===== src/rtl/rob_pkg.sv =====
`default_nettype none
// ============================================================================
// Module      : rob_pkg
// Description : Shared sizing constants and the entry record for the
//               reorder buffer.
//               DEPTH  - number of entries (power of two, >= 4)
//               TAG_W  - width of an entry tag
//               XLEN   - width of a result value
//               rob_entry_t - one buffer slot {valid, done, has_rd, rd, value}
// Revision    : 1.0 - initial release
// ============================================================================
package rob_pkg;

  localparam int DEPTH = 8;
  localparam int TAG_W = $clog2(DEPTH);
  localparam int XLEN  = 32;

  typedef struct packed {
    logic            valid;
    logic            done;
    logic            has_rd;
    logic [4:0]      rd;
    logic [XLEN-1:0] value;
  } rob_entry_t;

endpackage
`default_nettype wire


===== src/rtl/reorder_buffer.sv =====
`default_nettype none
// ============================================================================
// Module      : reorder_buffer
// Description : Circular reorder buffer. Two in-order allocations per cycle,
//               two out-of-order writebacks by tag, two in-order retirements.
// Ports       :
//   clk           in   clock, rising edge
//   rst           in   synchronous active-high reset
//   flush         in   discard all entries
//   disp_valid    in   [1:0] dispatch request per slot (slot 0 older)
//   disp_has_rd   in   [1:0] instruction writes a destination register
//   disp_rd       in   [1:0][4:0] destination register
//   disp_ready    out  room for two dispatches this cycle
//   disp_tag      out  [1:0][TAG_W-1:0] tag assigned to each slot
//   wb_valid      in   [1:0] writeback request per port
//   wb_tag        in   [1:0][TAG_W-1:0] entry being completed
//   wb_value      in   [1:0][XLEN-1:0] result value
//   commit_valid  out  [1:0] slot retires at this edge (slot 0 older)
//   commit_has_rd out  [1:0] retiring instruction writes a register
//   commit_rd     out  [1:0][4:0] retiring destination register
//   commit_value  out  [1:0][XLEN-1:0] retiring result value
//   count         out  [TAG_W:0] occupied entries
// Revision    : 1.0 - initial release
// ============================================================================
module reorder_buffer #(
  parameter int DEPTH = rob_pkg::DEPTH,
  parameter int TAG_W = $clog2(DEPTH),
  parameter int XLEN  = rob_pkg::XLEN
) (
  input  logic                       clk,
  input  logic                       rst,
  input  logic                       flush,
  input  logic [1:0]                 disp_valid,
  input  logic [1:0]                 disp_has_rd,
  input  logic [1:0][4:0]            disp_rd,
  output logic                       disp_ready,
  output logic [1:0][TAG_W-1:0]      disp_tag,
  input  logic [1:0]                 wb_valid,
  input  logic [1:0][TAG_W-1:0]      wb_tag,
  input  logic [1:0][XLEN-1:0]       wb_value,
  output logic [1:0]                 commit_valid,
  output logic [1:0]                 commit_has_rd,
  output logic [1:0][4:0]            commit_rd,
  output logic [1:0][XLEN-1:0]       commit_value,
  output logic [TAG_W:0]             count
);

  import rob_pkg::*;

  localparam logic [TAG_W:0] c_READY_MAX = (TAG_W+1)'(DEPTH - 2);

  rob_entry_t       ent_q [DEPTH];
  rob_entry_t       ent_d [DEPTH];
  logic [TAG_W-1:0] head_q, head_d, tail_q, tail_d;
  logic [TAG_W:0]   count_q, count_d;

  logic [TAG_W-1:0] head_p1, tail_p1;
  logic             alloc0, alloc1, ret0, ret1;

  // Pointer arithmetic wraps naturally because DEPTH is a power of two.
  assign head_p1 = head_q + TAG_W'(1);
  assign tail_p1 = tail_q + TAG_W'(1);

  assign disp_ready  = (count_q <= c_READY_MAX);
  assign disp_tag[0] = tail_q;
  assign disp_tag[1] = tail_p1;

  // Slot 1 only ever allocates behind slot 0 so program order is kept.
  assign alloc0 = disp_ready & disp_valid[0];
  assign alloc1 = alloc0 & disp_valid[1];

  // Commit is suppressed while the buffer is being cleared.
  assign ret0 = ent_q[head_q].valid & ent_q[head_q].done & ~flush & ~rst;
  assign ret1 = ret0 & ent_q[head_p1].valid & ent_q[head_p1].done;

  assign commit_valid     = {ret1, ret0};
  assign commit_has_rd[0] = ent_q[head_q].has_rd;
  assign commit_has_rd[1] = ent_q[head_p1].has_rd;
  assign commit_rd[0]     = ent_q[head_q].rd;
  assign commit_rd[1]     = ent_q[head_p1].rd;
  assign commit_value[0]  = ent_q[head_q].value;
  assign commit_value[1]  = ent_q[head_p1].value;
  assign count            = count_q;

  always_comb begin
    ent_d = ent_q;

    // Port 1 is applied last so it wins a same-tag collision. Validity is
    // judged on start-of-cycle state, so a tag allocated this cycle is immune.
    for (int p = 0; p < 2; p++) begin
      if (wb_valid[p] && ent_q[wb_tag[p]].valid) begin
        ent_d[wb_tag[p]].done  = 1'b1;
        ent_d[wb_tag[p]].value = wb_value[p];
      end
    end

    if (ret0) ent_d[head_q]  = '0;
    if (ret1) ent_d[head_p1] = '0;

    if (alloc0) ent_d[tail_q]  = '{valid: 1'b1, done: 1'b0, has_rd: disp_has_rd[0],
                                   rd: disp_rd[0], value: '0};
    if (alloc1) ent_d[tail_p1] = '{valid: 1'b1, done: 1'b0, has_rd: disp_has_rd[1],
                                   rd: disp_rd[1], value: '0};

    head_d  = head_q + TAG_W'(ret0) + TAG_W'(ret1);
    tail_d  = tail_q + TAG_W'(alloc0) + TAG_W'(alloc1);
    count_d = count_q + (TAG_W+1)'(alloc0) + (TAG_W+1)'(alloc1)
                      - (TAG_W+1)'(ret0)   - (TAG_W+1)'(ret1);
  end

  always_ff @(posedge clk) begin
    if (rst || flush) begin
      for (int i = 0; i < DEPTH; i++) ent_q[i] <= '0;
      head_q  <= '0;
      tail_q  <= '0;
      count_q <= '0;
    end else begin
      for (int i = 0; i < DEPTH; i++) ent_q[i] <= ent_d[i];
      head_q  <= head_d;
      tail_q  <= tail_d;
      count_q <= count_d;
    end
  end

endmodule
`default_nettype wire


===== config.mk =====
export PLATFORM = asap7
export DESIGN_NAME = reorder_buffer
export DESIGN_NICKNAME = d
export VERILOG_FILES = /design/src/rtl/rob_pkg.sv /design/src/rtl/reorder_buffer.sv
export SDC_FILE = /design/constraint.sdc
export NUM_CORES = 1
export LEC_CHECK = 0
export ABC_CLOCK_PERIOD_IN_PS = 660
export CORE_AREA = 1 1 23.7 23.9
export CORNER = BC
export DETAILED_ROUTE_END_ITERATION = 6
export DIE_AREA = 0 0 24.7 24.9
export DONT_BUFFER_PORTS = 1
export PLACE_DENSITY = 0.88
export SYNTH_ARGS = -nofsm -noshare
export SYNTH_HDL_FRONTEND = slang
export SYNTH_SLANG_ARGS = --single-unit

===== constraint.sdc =====
# times in ps, capacitances in fF
create_clock -name clk -period 660 [get_ports clk]
set_clock_uncertainty 15 [all_clocks]
set_input_delay 66 -clock clk [delete_from_list [all_inputs] [get_ports clk]]
set_output_delay 66 -clock clk [all_outputs]
set_load 2 [all_outputs]

**After elaboration in Yosys (flattened, before gate mapping)**

Cells that the tools add are included.

- Add/subtract/negate cells: 10
- Magnitude comparators: 13
- Mux-type cells: 40
- Bitwise operators: 19
- Reductions and logical operators: 9

Operators by type and width:

| kind | number |
|---|---|
| $bwmux W320 | 6 |
| $mux W320 | 6 |
| $demux W40 S3 | 8 |
| $and A320 B320 Y320 | 2 |
| $not A320 Y320 | 2 |
| $bmux W40 S3 | 4 |
| $mux W40 | 12 |
| $mux W39 | 2 |
| $mux W32 | 2 |
| $ge A4 B4 Y1 const B | 6 |
| $lt A4 B1 Y1 const B | 6 |
| $not A3 Y4 | 6 |
| $add A3 B1 Y3 | 4 |
| $add A4 B1 Y4 | 2 |
| $logic_and A1 B1 Y1 | 8 |
| $sub A4 B1 Y4 | 2 |
| $and A1 B1 Y1 | 7 |
| $add A3 B1 Y3 const B | 2 |
| $le A4 B3 Y1 const B | 1 |
| $not A1 Y1 | 2 |
| $logic_or A1 B1 Y1 | 1 |

- Register bits after elaboration: 330
- Bits of input ports: 89
- Output and inout bits: 89
- Word-level logic and storage cells: 134

**Depth between registers and ports, before layout**

Gate-level depths: netlist of run 1.

- Word-level depth: 19
- Mapped depth: 15

**Least setup slack after synthesis of run 1**

OpenSTA, ideal clock, no wires.

- Kind: input to register
- Start point: input rst
- End point: register count_q[3] (netlist: count[3])
- Setup time: 15.0 ps
- Arrival: 324.6 ps
- Setup slack: 305.3 ps
- Cell stages on the path: 13
- Buffers on the path: 1
- Path through: OR2x2 BUFx2 OR3x1 OR2x2 AO21x1 XNOR2x2 FAx1 INVx1 NAND2x1 FAx1 XNOR2x2 XNOR2x2 AND2x2

- Longest elaborated chain between the ends: 5

Ends and longest elaborated chain:

| what | RTL line | text |
|---|---|---|
| start: declaration | reorder_buffer.sv:31 | `input logic rst,` |
| parallel branches: the longest is 5 deep, another holds $sub A4 B1 Y4 | - |  |
| end signal: assignment | reorder_buffer.sv:121 | `count_q <= count_d;` |
| end: declaration | reorder_buffer.sv:55 | `logic [TAG_W:0] count_q, count_d;` |

Parallel ways; which one is timed is not known.
A chain may end at the register's enable or synchronous reset.

==> results.md, run 1 <==
* Clock Sinks at 330
* Place WS at 197 ps
* Vias at 28200
* First-pass GRT wire length at 14.2 mm
* Total gr overflow at 0
* Post-synth cell types at 40
* Failing checks: negative hold slack
* Num CTS Buffers at 18
* RSZ-0062 raised after global routing: false
* Crit-path max FO at 105
* Max-cap violations at 0
* Switch share at 0.237
* Period Utilization, post-route at 0.851
* Relative slew slack at 0.0506
* Share of layout cells above drive strength 1 at 0.415
* Worst hold start: wb_value[6]
* # DRC at 0
* Starting density of the core at 0.646
* FILL cells at 2525
* Die H at 24.9 um
* Hold worst-path end: ent_q[246]
* Starting DRT DRC Count at 1113
* Final Critical Period at 562 ps
* Seq cells post-synth at 330
* # rows at 84
* Reg power frac at 0.533
* Net Switching at 341 uW
* Internal at 1090 uW
* Gpl congestion at 0.606
* Clock Pin Slew Worst Setup and Hold Paths at 19 ps
* IO Port Bufs at 0
* Worst-Margin Slew at 304 ps
* Status: finished with violations
* Area occupied by multi-input gates at 209 sq um
* Worst skew pair latency at 70 ps
* Post-Syn Instances at 2781
* Die W at 24.7 um
* Worst r2r src: head_q[0]
* Power share of the clock group at 0.397
* Sequential cell area at 96.3 sq um
* Routed len/inst at 3.50 um
* M4 usage at 0.0740
* Setup TNS at 0 ps
* CP Capture Type: primary output
* Io pins at 178
* Worst min path class: in2reg
* Top Usage Layer GRT: M2
* R2R depth at 7
* Logic pwr share at 0.069
* Die area at 615 sq um
* M3 Usage GRT at 0.379
* Syn Area/Cell at 0.119 sq um
* Core ar. at 513 sq um
* First-pass DRT Iterations at 6
* CP required at 579 ps
* Vias per cell at 10.1
* Min Hold Slack at -0.726 ps
* Slew Viols, Final at 0
* CP arrival at 481 ps
* Clk buf depth at 3
* CTS tree: built
* ANT nets after route at 0
* M2 usage at 0.390
* Maximum clock rate at 1.78 GHz
* Reg2Reg Setup Slack at 191 ps
* Peak VDD IR at 2.01 mV
* Post-cts sizing count at 0
* Final Worst Setup Slack at 98.2 ps
* P_leak at 0.252 uW
* Post-Route WL at 9.78 mm
* Final setup vio count at 0
* Area growth, synth to finish at -0.466%
* Dpl hpwl at 5.84 mm
* Worst r2r dst: ent_q[166]
* H-tree Lvls at 1
* Crit path kind: reg2out
* Antenna diodes at 0
* Largest net degree at the start of global routing at 108
* Final Hold Fails at 1
* Vias in the first global route at 24300
* Cell Pwr Density at 4350 nW/um^2
* Synth Warn # at 1
* Sequential-to-total area share from yosys stat at 0.290
* Mapped Area at 331 sq um
* Gr usage total at 0.183
* CP startpoint kind: flip-flop
* Worst hold stages at 2
* Net Count, Synth at 2872
* Nets@finish at 2707
* CTS root buffer: BUFx8
[critical path, cell delays in order, from the launching register on]
cell      delay [ps]
DFFHQNx3          68
BUFx6f            32
BUFx3             73
AND2x2            42
AO21x1            22
AOI22x1           13
AND3x1            21
AO21x1            18
[layer usage]
| layer | vias to the layer above | share of wire | routed length, um |
|---|---|---|---|
| M5 | 28 | 0.044 | 433 |
| M4 | 455 | 0.21 | 2030 |
| M2 | 14800 | 0.27 | 2630 |
| M6 | 4 | 0.0032 | 31 |
| M3 | 3337 | 0.48 | 4660 |
| M1 | 9630 | - | - |
| M7 | - | 0.00020 | 2 |
[cells in the mapped netlist, drive strengths merged]
library cell	n	area (sq um)
AO221	81	11.8
AO211	3	0.700
NAND2	139	12.2
OR2	91	7.96
OR5	3	0.350
AND3	55	4.83
NAND3	1	0.160
OA211	410	47.8
AOI211	6	1.05
DFFHQN	330	96.2
XNOR2	9	1.44
OR4	9	0.919
NOR2	236	20.6
AOI221	1	0.204
AO222	2	0.350
BUF	266	20.5
AOI22	11	1.60
OA22	11	1.60
AOI21	52	6.07
OA222	28	4.90
AO32	4	0.467
AND4	23	2.39
AO22	1	0.131
OA21	102	10.4
AO21	177	15.5
OAI22	6	0.875
FA	2	0.408
OA221	1	0.233
AND2	306	26.8
OAI21	80	9.33
INV	137	6.02
NOR3	2	0.321
OR3	195	17.1
AND5	1	0.117
[cells in the final DEF, fill, tap and decap left out, types with 3 or more instances in the layout]
cell,instances
DFFHQNx1,327
AND3x1,54
BUFx12,3
AOI22x1,11
OAI21x1,80
NOR2x1,235
OAI22x1,6
AO21x1,177
AO221x1,81
AO32x1,4
AND2x2,306
AND4x2,4
OA222x2,28
INVx1,134
OA22x2,11
OA21x2,102
BUFx3,22
OR4x1,9
AO211x2,3
BUFx16f,16
BUFx4f,3
BUFx2,60
XNOR2x2,9
AND4x1,19
OR2x2,91
OA211x2,410
BUFx8,3
AOI21x1,52
NAND2x1,139
AOI211x1,6
OR3x1,195
[state kept, by name, indices dropped and copies added (netlist names)]
register	count
count	4
head_q	3
ent_q	320
tail_q	3
[metrics by stage]
stage          hold WS (ps)  power [uW]   util  cells  instance area, sq um
2_1_floorplan          32.7         868      -   2781                   331
5_1_grt               0.126        1450  0.643   2794                   330
3_3_place_gp           35.0         871  0.621   2707                   318
6_report             -0.726        1430  0.643   2794                   330
3_5_place_dp           35.1         873  0.621   2708                   319
4_1_cts               0.152        1420  0.642   2790                   329
[repair_timing]
item | in CTS | in global routing
endpoints found under the hold margin | 235 | 5
setup buffers | 0 | 0
setup endpoints to repair | 0 | 0
hold buffers | 52 | 4
[final cells by class]
cell class                      instances  area share
Clock buffer                           29      0.0212
Timing Repair Buffer                   81      0.0197
Multi-Input combinational cell       2048       0.634
Clock inverter                          1    0.000221
Inverter                              137      0.0183
Tap cell                              168      0.0149
Sequential cell                       330       0.292
[logic make-up after synthesis]
kind of cell    count (synthesis)  synth area share
fa+ha+maj                       2           0.00123
flops                         330             0.290
compound gates                976             0.341
xor+xnor                        9           0.00436
buf+inv                       403            0.0801
simple gates                 1061             0.283
[worst max path at each step]
stage | slack [ps] | depth (start not counted) | from | endpoint
after floorplan | 305 | 13 | rst | count[3]
after global placement | 203 | 13 | head_q[0] | count[3]
after detailed placement | 197 | 13 | head_q[0] | count[3]
after CTS | 154 | 7 | head_q[0] | commit_value[60]
after global routing | 134 | 5 | head_q[0] | commit_value[42]
final | 98 | 7 | head_q[1] | commit_value[38]
[power by group through the flow]
stage               sequential, uW  combinational [uW]  clock [uW]
finish                         765                99.2         570
floorplan                      791                77.4           0
global placement               792                79.4           0
CTS                            767                96.1         560
global route                   765                 101         582
detailed placement             792                81.2           0
Power figures use the tool's default switching activity.
==> inputs of run 2 (changes only) <==
==> config.mk (replaced) <==
export PLATFORM = asap7
export DESIGN_NAME = reorder_buffer
export DESIGN_NICKNAME = d
export VERILOG_FILES = /design/src/rtl/rob_pkg.sv /design/src/rtl/reorder_buffer.sv
export SDC_FILE = /design/constraint.sdc
export NUM_CORES = 1
export LEC_CHECK = 0
export ABC_CLOCK_PERIOD_IN_PS = 585
export CORE_AREA = 1 1 21.9 26.3
export CORNER = BC
export DETAILED_ROUTE_END_ITERATION = 6
export DIE_AREA = 0 0 22.9 27.3
export DONT_BUFFER_PORTS = 1
export PLACE_DENSITY = 0.87
export SYNTH_ARGS = -nofsm -noshare
export SYNTH_HDL_FRONTEND = slang
export SYNTH_SLANG_ARGS = --single-unit
==> constraint.sdc (replaced) <==
# times in ps, capacitances in fF
create_clock -name clk -period 585 [get_ports clk]
set_clock_uncertainty 15 [all_clocks]
set_input_delay 58.5 -clock clk [delete_from_list [all_inputs] [get_ports clk]]
set_output_delay 58.5 -clock clk [all_outputs]
set_load 2 [all_outputs]
==> results.md, run 2 (synthesis results as in run 1) <==
* Vias in the first global route at 25000
* Die H at 27.3 um
* Most common cell after layout, fill and taps aside: OA211x2
* # DRC at 0
* R2R depth at 8
* Nets@finish at 2789
* P_leak at 0.259 uW
* CP required at 511 ps
* CP Capture Type: primary output
* Post-cts sizing count at 0
* Period Utilization, post-route at 0.917
* Vias per cell at 9.82
* # rows at 93
* Share of layout cells above drive strength 1 at 0.433
* Clock Sinks at 330
* CP delay by family, top: compound AO/OA/AOI/OAI gates
* Routed len/inst at 3.37 um
* RSZ-0062 raised after global routing: false
* Reg2Reg Setup Slack at 118 ps
* IO Port Bufs at 0
* Slew Viols, Final at 0
* Final Critical Period at 537 ps
* Worst skew pair latency at 70 ps
* Max reg flops at 320
* Setup TNS at 0 ps
* Wire length on M2 at 2.61 mm
* Dpl hpwl at 5.72 mm
* Area growth, synth to finish at 2.06%
* Antenna diodes at 0
* Gr usage total at 0.180
* Total gr overflow at 0
* First-pass DRT Iterations at 5
* Failing checks: negative hold slack
* Crit path kind: reg2out
* Crit-path max FO at 109
* Status: finished with violations
* CTS tree: built
* Final Hold Fails at 2
* Die area at 625 sq um
* Wire length on M3 at 4.73 mm
* Io pins at 178
* Final setup vio count at 0
* Gpl congestion at 0.607
* Worst hold stages at 2
* Clock Pin Slew Worst Setup and Hold Paths at 26 ps
* Hold_buf cts at 121
* Die W at 22.9 um
* CP arrival at 463 ps
* Maximum clock rate at 1.86 GHz
* H-tree Lvls at 1
* Max-cap violations at 0
* CP startpoint kind: flip-flop
* Post-Route WL at 9.77 mm
* Buffers and inverters on the worst path at 2
* Worst r2r dst: ent_q[209]
* Core ar. at 523 sq um
* Hold worst-path end: ent_q[285]
* Worst hold start: wb_value[37]
* Clk buf depth at 3
* Worst r2r src: head_q[1]
* Starting DRT DRC Count at 1077
* ANT nets after route at 0
* Slowest cell on crit path: OA211x2
* CTS root buffer: BUFx8
* Num CTS Buffers at 18
* Worst-Margin Slew at 296 ps
* Worst min path class: in2reg
* Cell Pwr Density at 4990 nW/um^2
* Peak VDD IR at 3.23 mV
* Min Hold Slack at -3.08 ps
* Starting density of the core at 0.633
* DR top layer: M7
* Relative slew slack at 0.0754
* Final Core Density at 0.646
* Setup bufs post-CTS at 0
* Max stage delay on crit path at 76 ps
* M4 WL at 1.97 mm
* First-pass GRT wire length at 14.2 mm
* Most frequent cells in the layout: OA211x2 (410), DFFHQNx1 (327), AND2x2 (306)
* Power, Total at 1690 uW
* Largest net degree at the start of global routing at 110
* Reg with most FFs: ent_q
* Worst-path cell chain: BUFx6f, BUFx3, OA211x2, OR3x1, OA21x2
* Vias at 28400
==> run 2: routing by layer <==
layer,vias up,global-route usage
M7,-,0
M6,2,0
M5,4,0.0475
M4,399,0.0646
M3,3497,0.379
M2,14700,0.384
M1,9796,-
==> run 2: area by class of cell <==
type / instances / area, sq um
Fill cell: 2540 / 185
Tap cell: 186 / 5.42
Timing Repair Buffer: 163 / 13.1
Inverter: 137 / 6.05
Sequential cell: 330 / 96.3
Clock buffer: 29 / 7.77
Multi-Input combinational cell: 2048 / 209
Clock inverter: 3 / 0.496
==> run 2: where the power goes <==
part,switching (uW),total (uW),leakage (uW),internal (uW)
combinational,74.4,128,0.196,53.7
sequential,5.83,863,0.0547,857
clock,320,695,0.00788,375
total,400,1690,0.259,1290
==> run 2: per-stage QoR <==
step           worst slack (ps)  std cells  area (sq um)
2_1_floorplan               236       2781           331
3_3_place_gp                140       2729           320
3_5_place_dp                134       2730           320
4_1_cts                    81.6       2883           337
5_1_grt                    63.6       2896           338
6_report                   48.3       2896           338
==> run 2: worst max path at each step <==
stage,startpoint,end,slack (ps),depth (start not counted)
after floorplan,head_q[1],count[3],236,14
after global placement,head_q[1],count[3],140,13
after detailed placement,head_q[1],ent_q[164],134,7
after CTS,head_q[1],commit_rd[9],82,8
after global routing,head_q[1],commit_value[13],64,8
final,head_q[0],commit_rd[8],48,5
==> run 2: worst reg2reg max path, stage delays in order, from the launching register on <==
cell and delay, ps:
DFFHQNx3 80, NOR2x1 46, XNOR2x2 62, OA221x2 33, OAI21x1 8, AO21x1 32
AND4x1 84, OA211x2 87, BUFx2 15
==> inputs of run 3 (changes only) <==
--- a/config.mk
+++ b/config.mk
@@ -5,12 +5,13 @@
 export SDC_FILE = /design/constraint.sdc
 export NUM_CORES = 1
 export LEC_CHECK = 0
-export ABC_CLOCK_PERIOD_IN_PS = 585
+export ABC_CLOCK_PERIOD_IN_PS = 500
 export CORE_AREA = 1 1 21.9 26.3
 export CORNER = BC
 export DETAILED_ROUTE_END_ITERATION = 6
 export DIE_AREA = 0 0 22.9 27.3
 export DONT_BUFFER_PORTS = 1
+export HOLD_SLACK_MARGIN = 5.0
 export PLACE_DENSITY = 0.87
 export SYNTH_ARGS = -nofsm -noshare
 export SYNTH_HDL_FRONTEND = slang
==> constraint.sdc (replaced) <==
# times in ps, capacitances in fF
create_clock -name clk -period 500 [get_ports clk]
set_clock_uncertainty 15 [all_clocks]
set_input_delay 50 -clock clk [delete_from_list [all_inputs] [get_ports clk]]
set_output_delay 50 -clock clk [all_outputs]
set_load 2 [all_outputs]
==> results.md, run 3 (synthesis results as in run 1) <==
* Status: finished clean
* Most common cell after layout, fill and taps aside: OA211x2
* R2R depth at 8
* Final Worst Setup Slack at 6.50 ps
* Post-Route WL at 10.0 mm
* IO Port Bufs at 0
* First-pass DRT Iterations at 5
* Routed len/inst at 3.33 um
* Cells after DPL at 2739
* CP startpoint kind: flip-flop
* Reg with most FFs: ent_q
* Worst-Margin Slew at 314 ps
* Largest net degree at the start of global routing at 159
* ANT nets after route at 0
* Num CTS Buffers at 18
* Gr usage total at 0.184
* # DRC at 0
* Power, Total at 1950 uW
* Starting density of the core at 0.633
* Clock Sinks at 330
* Vias in the first global route at 26100
* Final Hold Fails at 0
* Peak VDD IR at 4.12 mV
* CP required at 435 ps
* Slew Viols, Final at 0
* Die W at 22.9 um
* H-tree Lvls at 1
* # rows at 93
* CTS root buffer: BUFx8
* CP Capture Type: primary output
* Clk buf depth at 3
* RSZ-0062 raised after global routing: false
* Final setup vio count at 0
* Die H at 27.3 um
* Max-cap violations at 0
* Reg power frac at 0.518
* Antenna diodes at 0
* Vias at 29400
* Internal at 1470 uW
* Max reg flops at 320
* Crit path kind: reg2out
* Cell Pwr Density at 5640 nW/um^2
* Period Utilization, post-route at 0.987
* Starting DRT DRC Count at 931
* Post-cts sizing count at 0
* Total gr overflow at 0
* Area growth, synth to finish at 4.37%
* Setup TNS at 0 ps
* CTS tree: built
* CP arrival at 429 ps
* Vias per cell at 9.76
* Power share of the clock group at 0.396
* Reg2Reg Setup Slack at 75 ps
* Relative slew slack at 0.0196
* Clock Pin Slew Worst Setup and Hold Paths at 18 ps
* Final Critical Period at 494 ps
* Dpl hpwl at 5.70 mm
* Die area at 625 sq um
* Nets@finish at 2907
* Logic pwr share at 0.086
* Share of layout cells above drive strength 1 at 0.457
* Maximum clock rate at 2.03 GHz
* Layout Cells excl Fill at 3014
* First-pass GRT wire length at 14.5 mm
* Most frequent cells in the layout: OA211x2 (410), DFFHQNx1 (327), AND2x2 (306)
* Switch share at 0.247
* Worst hold stages at 3
* Gpl congestion at 0.604
* Worst min path class: in2reg
* P_leak at 0.265 uW
* Net Switching at 483 uW
* Crit-path max FO at 115
* Core ar. at 523 sq um
* Io pins at 178
* Place WS at 102 ps
* Worst skew pair latency at 71 ps
-- run 3: final cells by class --
| cell class | instances | area, sq um |
|---|---|---|
| Clock inverter | 6 | 0.496 |
| Fill cell | 2523 | 178 |
| Tap cell | 186 | 5.42 |
| Sequential cell | 330 | 96.3 |
| Clock buffer | 26 | 6.94 |
| Timing Repair Buffer | 281 | 21.6 |
| Multi-Input combinational cell | 2048 | 209 |
| Inverter | 137 | 6.05 |
-- run 3: path summary, 6_finish.rpt --
kind,startpoint,end
worst min register to register,ent_q[197],ent_q[197]
worst min-delay path,wb_value[44],ent_q[212]
worst max-delay path,head_q[1],commit_value[39]
worst max register to register,head_q[0],ent_q[89]
-- run 3: stage by stage --
| stage | util | area [sq um] | hold WS [ps] |
|---|---|---|---|
| after CTS | 0.660 | 345 | 5.00 |
| after detailed placement | 0.613 | 321 | 36.0 |
| after global placement | 0.613 | 321 | 35.8 |
| final | 0.661 | 346 | 4.56 |
| after floorplan | - | 331 | 32.7 |
| after global routing | 0.661 | 346 | 5.07 |
-- run 3: what timing repair did --
action | in CTS | in global routing
hold endpoints to repair | 313 | 6
hold buffers | 236 | 7
setup buffers | 0 | 0
-- run 3: critical path, stage by stage, from the launching register on --
cell	delay, ps
DFFHQNx3	70
BUFx3	49
BUFx6f	49
AND2x2	44
AO21x1	20
AOI22x1	13
AND3x1	23
AO21x1	17
-- run 3: power groups by stage --
stage	Sequential, uW	Combinational (uW)	Clock (uW)
final	1010	168	773
after global routing	1010	170	785
after CTS	1010	161	760
after detailed placement	1050	106	0
after global placement	1050	105	0
after floorplan	1040	102	0
-- run 3: routing by layer --
| layer | vias up | track usage | routed length, um |
|---|---|---|---|
| M1 | 10000 | - | - |
| M2 | 15200 | 0.383 | 2580 |
| M3 | 3627 | 0.396 | 4930 |
| M4 | 560 | 0.0630 | 1990 |
| M5 | 32 | 0.0502 | 513 |
| M6 | 0 | 0.00128 | 27 |
| M7 | - | 0 | 0 |
